==> src/rtl/rv_pipe_ctrl_pkg.sv <==
// Shared types and defaults for the pipeline hazard controller.
package rv_pipe_ctrl_pkg;

    typedef enum logic [2:0] {
        ST_RUN      = 3'd0,
        ST_LD_STALL = 3'd1,
        ST_MEM_WAIT = 3'd2,
        ST_DIV_WAIT = 3'd3,
        ST_FLUSH    = 3'd4
    } pipe_state_t;

    localparam int FLUSH_CYCLES_DEF = 2;
    localparam int FCNT_W           = 3;

endpackage

==> src/rtl/rv_sat_counter.sv <==
// Saturating up-counter: advances on i_inc, sticks at all-ones, clears on reset.
module rv_sat_counter #(
    parameter int WIDTH = 16
) (
    input  logic             i_clk,
    input  logic             i_reset,
    input  logic             i_inc,
    output logic [WIDTH-1:0] o_count
);

    logic [WIDTH-1:0] r_count;

    function automatic logic [WIDTH-1:0] sat_inc(input logic [WIDTH-1:0] v);
        return (v == {WIDTH{1'b1}}) ? v : v + WIDTH'(1);
    endfunction

    always_ff @(posedge i_clk) begin
        if (i_reset) begin
            r_count <= '0;
        end else if (i_inc) begin
            r_count <= sat_inc(r_count);
        end
    end

    assign o_count = r_count;

endmodule

==> src/rtl/rv_pipe_ctrl.sv <==
// Pipeline hazard controller: load-use bubbles, memory/divider waits, branch flush.
// Optional divider wait handling is enabled by defining RV_MULDIV_EN.
module rv_pipe_ctrl
    import rv_pipe_ctrl_pkg::*;
#(
    parameter int FLUSH_CYCLES = FLUSH_CYCLES_DEF,
    parameter int CNT_W        = 16
) (
    input  logic             i_clk,
    input  logic             i_reset,
    input  logic             i_dec_valid,
    input  logic [4:0]       i_dec_rs1,
    input  logic [4:0]       i_dec_rs2,
    input  logic [4:0]       i_alu_rd,
    input  logic             i_alu_load,
    input  logic             i_alu_branch_taken,
    input  logic             i_mem_req,
    input  logic             i_mem_ack,
    input  logic             i_div_start,
    input  logic             i_div_done,
    output logic             o_stall_fetch,
    output logic             o_stall_dec,
    output logic             o_stall_alu,
    output logic             o_stall_mem,
    output logic             o_flush_fetch,
    output logic             o_flush_dec,
    output logic             o_bubble_alu,
    output logic [CNT_W-1:0] o_stall_cnt
);

    localparam logic [FCNT_W-1:0] FLUSH_INIT = FCNT_W'(FLUSH_CYCLES - 1);

    pipe_state_t       r_state, r_pend;
    pipe_state_t       w_nxt_state, w_nxt_pend, w_resume;
    logic [FCNT_W-1:0] r_fcnt, w_nxt_fcnt;
    logic              w_mem_wait, w_ld_use, w_div_go;

    assign w_mem_wait = i_mem_req & ~i_mem_ack;
    assign w_ld_use   = i_dec_valid & i_alu_load & (i_alu_rd != 5'd0) &
                        ((i_alu_rd == i_dec_rs1) | (i_alu_rd == i_dec_rs2));

`ifdef RV_MULDIV_EN
    // A divide that completes in its launch cycle never needs a wait.
    assign w_div_go = i_div_start & ~i_div_done;
`else
    logic w_unused_div;
    assign w_div_go     = 1'b0;
    assign w_unused_div = i_div_start ^ i_div_done;
`endif

    // Where to go once an interrupting memory wait is acknowledged.
    always_comb begin
        w_resume = ST_RUN;
        if (r_state == ST_FLUSH) begin
            w_resume = ST_FLUSH;
        end
`ifdef RV_MULDIV_EN
        else if (r_state == ST_DIV_WAIT && !i_div_done) begin
            w_resume = ST_DIV_WAIT;
        end
`endif
    end

    always_ff @(posedge i_clk) begin
        if (i_reset) begin
            r_state <= ST_RUN;
            r_pend  <= ST_RUN;
            r_fcnt  <= '0;
        end else begin
            r_state <= w_nxt_state;
            r_pend  <= w_nxt_pend;
            r_fcnt  <= w_nxt_fcnt;
        end
    end

    always_comb begin
        w_nxt_state   = r_state;
        w_nxt_pend    = r_pend;
        w_nxt_fcnt    = r_fcnt;
        o_stall_fetch = 1'b0;
        o_stall_dec   = 1'b0;
        o_stall_alu   = 1'b0;
        o_stall_mem   = 1'b0;
        o_flush_fetch = 1'b0;
        o_flush_dec   = 1'b0;
        o_bubble_alu  = 1'b0;

        if (r_state == ST_MEM_WAIT) begin
            {o_stall_fetch, o_stall_dec, o_stall_alu, o_stall_mem} = 4'b1111;
            if (i_mem_ack) begin
                w_nxt_state = r_pend;
            end
        end else if (w_mem_wait) begin
            {o_stall_fetch, o_stall_dec, o_stall_alu, o_stall_mem} = 4'b1111;
            w_nxt_state = ST_MEM_WAIT;
            w_nxt_pend  = w_resume;
        end else begin
            case (r_state)
`ifdef RV_MULDIV_EN
                ST_DIV_WAIT: begin
                    {o_stall_fetch, o_stall_dec, o_stall_alu} = 3'b111;
                    if (i_div_done) begin
                        w_nxt_state = ST_RUN;
                    end
                end
`endif
                ST_FLUSH: begin
                    o_flush_fetch = 1'b1;
                    o_flush_dec   = 1'b1;
                    w_nxt_fcnt    = r_fcnt - FCNT_W'(1);
                    if (r_fcnt <= FCNT_W'(1)) begin
                        w_nxt_state = ST_RUN;
                        w_nxt_fcnt  = '0;
                    end
                end
                default: begin
                    w_nxt_state = ST_RUN;
                    if (w_div_go) begin
                        w_nxt_state = ST_DIV_WAIT;
                    end else if (i_alu_branch_taken) begin
                        o_flush_fetch = 1'b1;
                        o_flush_dec   = 1'b1;
                        w_nxt_fcnt    = FLUSH_INIT;
                        if (FLUSH_INIT != '0) begin
                            w_nxt_state = ST_FLUSH;
                        end
                    end else if (r_state == ST_RUN && w_ld_use) begin
                        // LD_STALL blocks a second back-to-back bubble for the same pair.
                        o_stall_fetch = 1'b1;
                        o_stall_dec   = 1'b1;
                        o_bubble_alu  = 1'b1;
                        w_nxt_state   = ST_LD_STALL;
                    end
                end
            endcase
        end
    end

    rv_sat_counter #(
        .WIDTH (CNT_W)
    ) u_stall_cnt (
        .i_clk   (i_clk),
        .i_reset (i_reset),
        .i_inc   (o_stall_fetch),
        .o_count (o_stall_cnt)
    );

endmodule

==> config.mk <==
export PLATFORM = ihp-sg13g2
export DESIGN_NAME = rv_pipe_ctrl
export DESIGN_NICKNAME = d
export VERILOG_FILES = /design/src/rtl/rv_pipe_ctrl_pkg.sv /design/src/rtl/rv_sat_counter.sv /design/src/rtl/rv_pipe_ctrl.sv
export SDC_FILE = /design/constraint.sdc
export NUM_CORES = 1
export LEC_CHECK = 0
export BUFFER_PORTS_ARGS = -buffer_cell sg13g2_buf_1
export CAP_MARGIN = 20
export CORE_MARGIN = 25
export CORE_UTILIZATION = 42
export CTS_CLUSTER_DIAMETER = 60
export DETAILED_ROUTE_END_ITERATION = 16
export PLACE_DENSITY = 0.67
export SYNTH_ARGS = -nofsm -noshare
export SYNTH_HDL_FRONTEND = slang
export SYNTH_SLANG_ARGS = --single-unit
==> constraint.sdc <==
create_clock -name i_clk -period 3.1 [get_ports i_clk]
set_input_delay 0.775 -clock i_clk [delete_from_list [all_inputs] [get_ports i_clk]]
set_output_delay 0.775 -clock i_clk [all_outputs]
set_load 0.02 [all_outputs]
Word level (Yosys, flattened, before mapping)
Cells that the tools add are included.
{"block": "word_totals", "input_bits": 24, "regBits": 25, "elab_cells": 55, "output_inout_bits": 23, "ramBits": 0, "romBits": 0, "latch_bits": 0, "memories": 0}
{"block": "op_classes", "n_lt_le_gt_ge": 1, "eq_ne": 7, "bitwise_logic": 9, "n_reduce_logical": 8, "shifts": 0, "mux": 24, "n_div": 0, "multipliers": 0, "n_addsub": 2}
{"op": "two-way mux 3 bit", "n": 10}
{"op": "adder 16 x 1 -> 16 bit, second input constant", "n": 1}
{"op": "== test 16 bit, second input constant", "n": 1}
{"op": "two-way mux 1 bit", "n": 14}
{"op": "== test 5 bit", "n": 2}
{"op": "AND reduction 2 bit", "n": 3}
{"op": "nonzero test 5 bit", "n": 1}
{"op": "bitwise AND 1 bit", "n": 4}
{"op": "!= test 4 x 2 -> 1 bit, second input constant", "n": 1}
{"op": "NOT 1 bit", "n": 4}
{"op": "== test 3 x 2 -> 1 bit, second input constant", "n": 1}
{"op": "== test 3 bit, second input constant", "n": 1}
{"op": "<= comparator 3 x 1 -> 1 bit, second input constant", "n": 1}
{"op": "logical NOT 3 bit", "n": 1}
{"op": "AND reduction 3 bit", "n": 1}
{"op": "subtractor 3 x 1 -> 3 bit, second input constant", "n": 1}
{"op": "!= test 2 bit, second input constant", "n": 1}
{"op": "nonzero test 2 bit", "n": 1}
{"op": "logical AND 1 bit", "n": 1}
{"op": "OR 1 bit", "n": 1}

Longest topological paths before layout
Gate-level depths: netlist (run 1).
{"block": "depth", "depth_word": 10, "mapped_depth": 8, "depth_no_buf": 6}

By module
From an unflattened synthesis (run 1), not the netlist that was laid out.
{"block": "unflattened", "cells_unflattened": 171, "area_unflattened_um2": 2569.1}
{"mod": "rv_sat_counter", "seq_area_each_um2": 783.8, "cells_each": 90, "instances": 1, "area_each_um2": 1511.4}
{"mod": "rv_pipe_ctrl", "seq_area_each_um2": 342.9, "cells_each": 81, "instances": 1, "area_each_um2": 1057.7}

Worst setup path after synthesis (run 1)
OpenSTA, ideal clock, no wires.
{"block": "synth_timing", "kind": "input port to output port", "from": "input port i_alu_rd[0]", "to": "output port o_stall_fetch", "stages": 7, "arrival_time_ns": 1.550, "setup_slack_ns": 0.775, "n_path_buf": 3, "t_required_ns": 2.325, "cell_sequence": "xor2_1 -> nor3_1 -> a22oi_1 -> o21ai_1 -> buf_2 -> buf_4 -> buf_1"}
{"block": "synth_between", "elab_chain_cells": 9, "elab_cells_between_ends": 12, "classes_between": "eq/ne: 2; mux: 5; bitwise: 3; reduce/logical: 2"}
{"element": "start: declaration", "line_no": "rv_pipe_ctrl.sv:14", "source": "input logic [4:0] i_alu_rd,"}
{"element": "== test 5 bit / nonzero test 5 bit (equally long branches)", "line_no": "rv_pipe_ctrl.sv:40, rv_pipe_ctrl.sv:39"}
{"element": "OR 1 bit / bitwise AND 1 bit (equally long branches)", "line_no": "rv_pipe_ctrl.sv:40, rv_pipe_ctrl.sv:39"}
{"element": "bitwise AND 1 bit (*)", "line_no": "rv_pipe_ctrl.sv:39", "source": "assign w_ld_use = i_dec_valid & i_alu_load & (i_alu_rd != 5'd0) &"}
{"element": "logical AND 1 bit (*)", "line_no": "rv_pipe_ctrl.sv:127", "source": "end else if (r_state == ST_RUN && w_ld_use) begin"}
{"element": "two-way mux 1 bit (*) (5 in a row)"}
{"element": "end: declaration", "line_no": "rv_pipe_ctrl.sv:21", "source": "output logic o_stall_fetch,"}
Mark *: on every way between the ends. The rest lies on a longest branch, timed or not.

Worst setup path after layout (run 1)
{"block": "layout_timing", "from": "input port i_alu_rd[2]", "to": "output port o_stall_fetch"}
{"block": "layout_between", "elab_chain_cells": 9, "elab_cells_between_ends": 12, "classes_between": "eq/ne: 2; mux: 5; bitwise: 3; reduce/logical: 2"}
{"element": "== test 5 bit / nonzero test 5 bit (equally long branches)", "line_no": "rv_pipe_ctrl.sv:40, rv_pipe_ctrl.sv:39"}
{"element": "OR 1 bit / bitwise AND 1 bit (equally long branches)", "line_no": "rv_pipe_ctrl.sv:40, rv_pipe_ctrl.sv:39"}
{"element": "bitwise AND 1 bit (*)", "line_no": "rv_pipe_ctrl.sv:39"}
{"element": "logical AND 1 bit (*)", "line_no": "rv_pipe_ctrl.sv:127"}
{"element": "two-way mux 1 bit (*)", "line_no": "rv_pipe_ctrl.sv:127"}
{"element": "two-way mux 1 bit (*)", "line_no": "rv_pipe_ctrl.sv:120", "source": "end else if (i_alu_branch_taken) begin"}
{"element": "two-way mux 1 bit (*)", "line_no": "rv_pipe_ctrl.sv:98", "source": "case (r_state)"}
{"element": "two-way mux 1 bit (*)", "line_no": "rv_pipe_ctrl.sv:93", "source": "end else if (w_mem_wait) begin"}
{"element": "two-way mux 1 bit (*)", "line_no": "rv_pipe_ctrl.sv:88", "source": "if (r_state == ST_MEM_WAIT) begin"}
Marked as above.

==> impl_summary.md, run 1 <==
Run status
The run finished with clean final reports.

Route
Wire segments on Metal4 add up to 95 um in the final route. The wire length per cell is 20.6 um. The length of routed wiring on Metal2 is 2900 um. After detailed routing, the total wire length is 5110 um. The count of vias placed by the detailed router is 1350. The first detailed-routing pass ran for 4 iterations. In the detailed route, the total length drawn on Metal3 is 2120 um. The remaining routing DRC violations is 0. The remaining antenna violation count after routing is 0.

The DRC marker count from the first detailed-route iteration is 42. In the routed layout, each cell is associated on average with a via count of 5.44.

Clock network
Clock latency on the worst-skew pair, taken at its later pin, is 0.19 ns. The number of cells upsized or downsized after cts is 0. The CTS tree is done. The level count of the clock H-tree is 2. No sink is reached through more buffers than the 2 on the longest clock path. In this run the clock root is driven by a buf_4. The hold buffer count at CTS is 0. The post-CTS setup buffer count is 0.

The tree built by TritonCTS fans out to 23 sinks. The total CTS buffers is 5. The clock transition at the register clock pins on the worst setup and hold paths after CTS is 0.05 ns.

Pwr
The analysis attributes to cell leakage a power of 179 nW. The maximum vdd ir drop is 1.26 mV. The power density over the cells is 189 nW/um^2.

Floorplanning
The area inside the core boundary is 5910 sq um. The starting density of the core is 0.443. The number of well taps is 0. In this run the horizontal extent of the chip is 129 um. The floorplan has 20 rows. In this run the vertical extent of the chip is 129 um. Pin placement for this block handled 47 I/O pins.

The total die area is 16600 sq um.

Setup path
The endpoint required time on the critical path is 2.32 ns. STA classifies the critical path endpoint as an output port. The critical path starts at i_alu_rd[2]. The type of the setup path with the least slack is input port to output port. The critical register-to-register path startpoint is r_state[2]. The highest fanout seen on the critical path is 4. STA classifies the critical path startpoint as an input port. Data on the critical path arrives at its endpoint at 1.67 ns.

Yosys
The average size of a mapped cell is 14.6 sq um. The predominant post-synthesis flop cell is dfrbpq_1. For this run, the number of Yosys warnings is 1. After synthesis the cells add up to 2620 sq um.

After synthesis, the most frequently instantiated cells are dfrbpq_1 (23), nor2_1 (19), nand3_1 (18). The number of distinct library cell variants in the gate-level netlist after synthesis is 25. The most common cell in the synthesized netlist is dfrbpq_1. The share of synthesized area in the top cell type comes to 0.430.

After synthesis, the share of cell area in mux cells is 0.0277. By area, the combinational part of the netlist is dominated by simple AND/OR/NAND/NOR gates. Of the total synthesized cell area, the portion taken by XOR and XNOR cells is 0.0554. The flip-flop and latch count after synthesis is 23. The cell taking the most area after synthesis is dfrbpq_1. The post-synthesis cell count is 179. Yosys attributes the largest share of cell area to dfrbpq_1 (43%), nand3_1 (6.2%), xor2_1 (5.5%). The sequential share of the synthesized area is 0.430. The complex-gate fraction of the synthesized area came to 0.124. Of the total synthesized cell area, the portion taken by AND, OR, NAND and NOR gates is 0.294.

Worst hold path
The launch point of the worst hold path is r_fcnt[2]. The type of the tightest min-delay check is flop to flop.

STA
The maximum clock frequency is 409 MHz. The number of hold violations in the final report is 0. The max-fanout violation count came to 0. The max-slew violation total from the final report is 0. The post-route clock skew is 0.00473 ns. The final setup violation count is 0.

The actual slew at the worst max-slew pin is 0.380 ns. Setup repair after global routing left no endpoint under its margin. Subtracting the final worst setup slack from the clock period gives 2.44 ns.

The worst pin sits at a relative slew slack of 0.848. The post-route setup TNS is 0 ns. Dividing the final minimum period by the clock period gives 0.788.

GRT
The number of global-route vias before repair came to 1368. The number of antenna violations at the first check in global routing is 0. The remaining global-route overflow is 0.

The largest net degree at the start of global routing is 9. The first global-routing pass estimated 8190 um of wire. For this run, the total global-route usage over all layers was measured as 0.0451.

Cells and area
The final instance count without filler cells is 248. The area growth from synthesis to layout is 20.0%. The multi-input combinational cells in the finished layout cover a total of 1310 sq um.

The diode insertion count for antenna repair is 0. Fill cells in the final layout number 367. The final net count is 273.

In the final layout, flip-flops and latches occupy 1130 sq um. The share of cells above drive strength 1 is 0.0282.

Placement
The count of input and output buffers is 44. The wire-length estimate of the detail-placed layout is 4200 um. The total instance count after detailed placement is 242. The final weighted congestion of routability-driven global placement is 0.483.

Flow run
The max-cap violation count is 0.
[metal layers]
layer / part of all wire / global-route usage
Metal3: 0.41 / 0.0683
Metal4: 0.019 / 0.000570
Metal2: 0.57 / 0.118
Metal5: 0 / 0
[where the power goes]
part,internal [mW],switching (mW),total (mW)
logic,0.0204,0.0348,0.0552
clock network,0.0606,0.0704,0.131
registers,0.406,0.00272,0.408
[sequential cells by signal, summed over array words and instances, names as in the netlist]
register and cells:
u_stall_cnt.o_count 16, r_pend 1, r_fcnt 3, r_state 3
[layout by cell type, fill, tap and decap left out, types with 3 or more instances in the layout]
cell / n
nand2_1: 3
nor2_1: 19
nand4_1: 8
nand3_1: 18
nor4_1: 3
nor3_1: 11
nand2b_1: 4
dfrbpq_1: 23
inv_1: 17
xor2_1: 10
buf_1: 51
tiehi: 23
a221oi_1: 3
and2_1: 6
nor2b_1: 9
a21oi_1: 14
a21o_1: 9
mux2_1: 4
buf_4: 5
[area by class of cell]
class | count | share of cell area
Multi-Input combinational cell | 129 | 0.418
Inverter | 16 | 0.0277
Clock buffer | 5 | 0.0231
Timing Repair Buffer | 51 | 0.118
Sequential cell | 23 | 0.359
Tie cell | 23 | 0.0531
Clock inverter | 1 | 0.00173
[cells by family after synthesis]
logic type | count (synthesis)
muxes | 4
xor gates and xnor gates | 10
DFF | 23
other | 1
and+or+nand+nor | 85
buffers and inverters | 26
AOI/OAI and AO/OA | 30
[final timing paths]
| path | endpoint | slack, ns | cells past startpoint |
|---|---|---|---|
| worst min-delay path | r_fcnt[2] | 0.28 | 2 |
| worst max register to register | u_stall_cnt.o_count[2] | 1.37 | 9 |
| worst max-delay path | o_stall_fetch | 0.66 | 6 |
| worst min register to register | r_fcnt[2] | 0.28 | 2 |
[stage by stage]
stage	utilization	hold WS [ns]	power (mW)	area, sq um	setup slack, ns
3_3_place_gp	0.518	0.268	0.468	3060	0.589
5_1_grt	0.531	0.307	0.616	3140	0.534
6_report	0.531	0.282	0.595	3140	0.657
4_1_cts	0.531	0.288	0.598	3140	0.629
2_1_floorplan	-	0.255	0.451	2780	0.775
3_5_place_dp	0.518	0.275	0.469	3060	0.588
[worst max-delay path, stage by stage]
cell and delay (ns):
buf_1 0.09, xor2_1 0.11, nor3_1 0.12, a22oi_1 0.11, o21ai_1 0.26, buf_1 0.20
(Power assumes the default switching activity.)
==> run 2: changes to the inputs <==
Settings changed: ABC_AREA set to 1, PLACE_DENSITY 0.67 to 0.69.
Clock period 3.1 ns to 2 ns, I/O delays scaled along.
==> impl_summary.md, run 2 <==
STA
The max-fanout violation count is 0 (unchanged). For this run, the top clock speed supported by timing is 551 MHz. The max-slew violation total from the final report is 0 (unchanged). The normalized max-slew margin is 0.921 (+0.0729). The final setup violation count is 0 (unchanged).

The post-route clock skew is 0.00344 ns (-0.00129 ns). Setup repair after global routing left no endpoint under its margin. The number of hold violations in the final report came to 0 (unchanged). The post-route setup TNS is 0 ns (unchanged).

The worst path needs 1.82 ns of the cycle, external delays included. The actual slew at the worst max-slew pin came to 0.198 ns (-0.183 ns). Of the available clock period, the critical path in the final layout requires 0.908.

GRT
The remaining global-route overflow is 0 (unchanged). The first-pass GRT wire length was 7570 um (-7.6%). The number of global-route vias before repair is 1265 (-7.5%). The number of antenna violations at the first check in global routing came to 0 (unchanged). The largest net degree at the start of global routing came to 9 (unchanged). The global router's overall resource usage was 0.0423 (-0.00280).

Clock network
The insertion delay of the later-clocked pin in the worst-skew pair is 0.20 ns (about the same). The hold buffer count at CTS is 0 (unchanged). The CTS tree is done. The clock tree buffer depth is 2 (unchanged). The total CTS buffers is 5 (unchanged). The number of sinks handled by clock tree synthesis is 23 (unchanged). The clock transition at the register clock pins on the worst setup and hold paths after CTS was 0.04 ns (about the same). The CTS root buffer is buf_4.

The post-CTS setup buffer count is 0 (unchanged). The level count of the clock H-tree is 2 (unchanged). The number of cells upsized or downsized after cts is 0 (unchanged).

Setup path
The depth of the worst register-to-register path is 12 (+3). The cell at the slowest stage of the critical path is buf_1. The cell family contributing the most delay on the critical path is simple AND/OR/NAND/NOR gates. In this run the critical register-to-register path is launched from u_stall_cnt.o_count[0].

The endpoint required time on the critical path is 1.50 ns (-0.82 ns). STA classifies the critical path endpoint as an output port. The startpoint class of the critical path is an input port. The stage delay of the slowest cell on the critical path is 0.14 ns (-0.12 ns). The number of buffer and inverter stages on the critical path is 2 (unchanged). The arrival time of the worst setup path is 1.32 ns (-0.35 ns). The setup slack of the worst register-to-register path is 0.30 ns (-1.07 ns). The endpoint of the lowest-slack register-to-register path is u_stall_cnt.o_count[2]. Traced cell by cell, the critical path runs through buf_1 > xor2_1 > a221oi_1 > nand4_1 > nand2_1 > nand2_1 > nor2_1 > buf_1. The type of the setup path with the least slack is input port to output port. The highest fanout seen on the critical path came to 3 (-1).

Route
The total iterations of the first detailed-routing run is 4 (unchanged). The remaining routing DRC violations is 0 (unchanged). The wire length per cell was 18.7 um (-9.5%). The average vias per placed instance is 4.93 (-9.5%). The length of routed wiring on Metal2 is 2610 um (-10%).

The sum of Metal3 wire segment lengths after detailed routing is 2340 um (+10%). The DRC marker count from the first detailed-route iteration is 46 (+9.5%). The detailed-routed wire length on Metal4 is 60 um (-37%). The count of vias placed by the detailed router was 1321 (-2.1%). The total detailed-routing wirelength was 5000 um (-2.2%). The remaining antenna violation count after routing is 0 (unchanged).

Yosys
The sequential share of the synthesized area is 0.430 (about the same). The number of warnings printed during yosys synthesis was 1 (unchanged). The share of Yosys cell area claimed by the top area cell type came to 0.430 (about the same). Sorting the synthesized cells by how often they occur yields nand2_1 (40), inv_1 (34), dfrbpq_1 (23).

The number of distinct library cell variants in the gate-level netlist after synthesis is 24 (-4.0%). The total standard cell area after synthesis is 2620 sq um (about the same). The post-synthesis cell count is 196 (+9.5%). The flip-flop and latch count after synthesis is 23 (unchanged). The most used flip-flop cell after synthesis is dfrbpq_1. Sorting the synthesized cells by area gives the leading types as dfrbpq_1 (43%), nand2_1 (11%), inv_1 (7.1%). The average size of a mapped cell came to 13.4 sq um (-8.6%).

By instance count, the leading cell after synthesis is nand2_1. The cell taking the most area after synthesis is dfrbpq_1.

Cells and area
The top cell types in the final layout, fill and taps aside, are buf_1 (51), nand2_1 (39), inv_1 (35). The share of cells above drive strength 1 is 0.0522 (+0.0240). The diode insertion count for antenna repair is 0 (unchanged). The flip-flop count of the largest register after layout is 16 (unchanged). The final core area utilization is 0.531 (about the same). The final instance count without filler cells is 268 (+8.1%). The multi-input logic area came to 1210 sq um (-8.0%). The count of fill cells added during filler insertion came to 380 (+3.5%).

The footprint of the flip-flops and latches came to 1130 sq um (unchanged). The signed area change from the synthesized netlist to the final layout was 19.9% (about the same). The commonest non-fill, non-tap cell in the layout is buf_1. The final net count is 293 (+7.3%).

Worst hold path
The type of the tightest min-delay check is flop to flop. The path with the worst hold slack has its endpoint at r_fcnt[2]. The count of cells along the worst hold path was 2 (unchanged).

The launch point of the worst hold path is r_fcnt[2].

Placement
The estimated wirelength of the detail-placed design is 4200 um (+0.10%). The total instance count after detailed placement is 262 (+8.3%). The final weighted congestion of routability-driven global placement is 0.536 (+11%). The count of input and output buffers is 44 (unchanged).

Pwr
The maximum vdd ir drop is 2.96 mV (+140%). The power density over the cells is 297 nW/um^2 (+57%). The leakage dissipation came to 178 nW (-0.21%).

Floorplanning
The height of the die is 129 um (about the same). The boundary pin count is 47 (unchanged). The total die area was 16600 sq um (about the same). The area inside the core boundary was 5910 sq um (unchanged). The die outline width came to 129 um (about the same). The number of rows in the core area was 20 (unchanged). The starting density of the core was 0.443 (about the same).

The number of well taps came to 0 (unchanged).

Flow run
The max-cap violation count was 0 (unchanged).

Run status
The run finished with clean final reports.
==> run 2: changes by cell type after synthesis, sizes merged, moves of 6 or more <==
cell / previous run / this run
xnor2: 0 / 8
a21o: 9 / 1
nor3: 13 / 6
nand2: 3 / 43
xor2: 10 / 2
and2: 6 / 0
inv: 16 / 34
==> run 2: logic make-up (layout without fill, tap and decap cells) <==
logic type	after synthesis	count (layout)	synth area share
AO/OA/AOI/OAI	28	28	0.106
XOR/XNOR	10	10	0.0554
buffers and inverters	42	92	0.108
flip-flops	23	23	0.430
other	1	23	0.00277
AND/OR/NAND/NOR	92	92	0.298
==> run 2: report_power, final <==
group	total (mW)	switching, mW	internal [mW]
Sequential	0.641	0.00568	0.636
Combinational	0.0976	0.0641	0.0334
Clock	0.195	0.101	0.0937
Total	0.934	0.171	0.763
==> run 2: metrics by stage <==
step | setup slack (ns) | hold slack, ns | total power, mW | cell area [sq um]
2_1_floorplan | 0.180 | 0.256 | 0.715 | 2780
3_3_place_gp | 0.154 | 0.278 | 0.746 | 3060
4_1_cts | 0.129 | 0.294 | 0.940 | 3140
3_5_place_dp | 0.131 | 0.282 | 0.748 | 3060
5_1_grt | 0.0430 | 0.315 | 0.971 | 3140
6_report | 0.184 | 0.288 | 0.934 | 3140
==> run 2: area by class of cell <==
| cell class | count | area share |
|---|---|---|
| sequential | 23 | 0.359 |
| timing repair buffer | 52 | 0.121 |
| tie | 23 | 0.0531 |
| clock buffer | 5 | 0.0231 |
| multi-input combinational | 130 | 0.384 |
| inverter | 34 | 0.0589 |
| clock inverter | 1 | 0.00173 |
==> run 2: routing by layer <==
layer   track usage  vias to the layer above  share of wire
Metal1            -                      760              -
Metal2        0.104                      551           0.52
Metal3       0.0689                       10           0.47
Metal4            0                        0          0.012
Metal5            0                        -              0
==> run 2: worst max-delay path by stage <==
| stage | depth (start not counted) | from | slack [ns] | endpoint |
|---|---|---|---|---|
| 3_5_place_dp | 8 | i_alu_rd[2] | 0.13 | o_stall_fetch |
| 5_1_grt | 8 | i_alu_rd[2] | 0.04 | o_bubble_alu |
| 4_1_cts | 8 | i_alu_rd[2] | 0.13 | o_stall_fetch |
| 2_1_floorplan | 8 | i_alu_rd[2] | 0.18 | o_stall_fetch |
| 3_3_place_gp | 8 | i_alu_rd[2] | 0.15 | o_stall_fetch |
| 6_report | 8 | i_alu_rd[2] | 0.18 | o_bubble_alu |
==> run 2: worst min-delay path: stages (launching register included) <==
cell	delay, ns
dfrbpq_1	0.17
inv_1	0.04
nor3_1	0.04
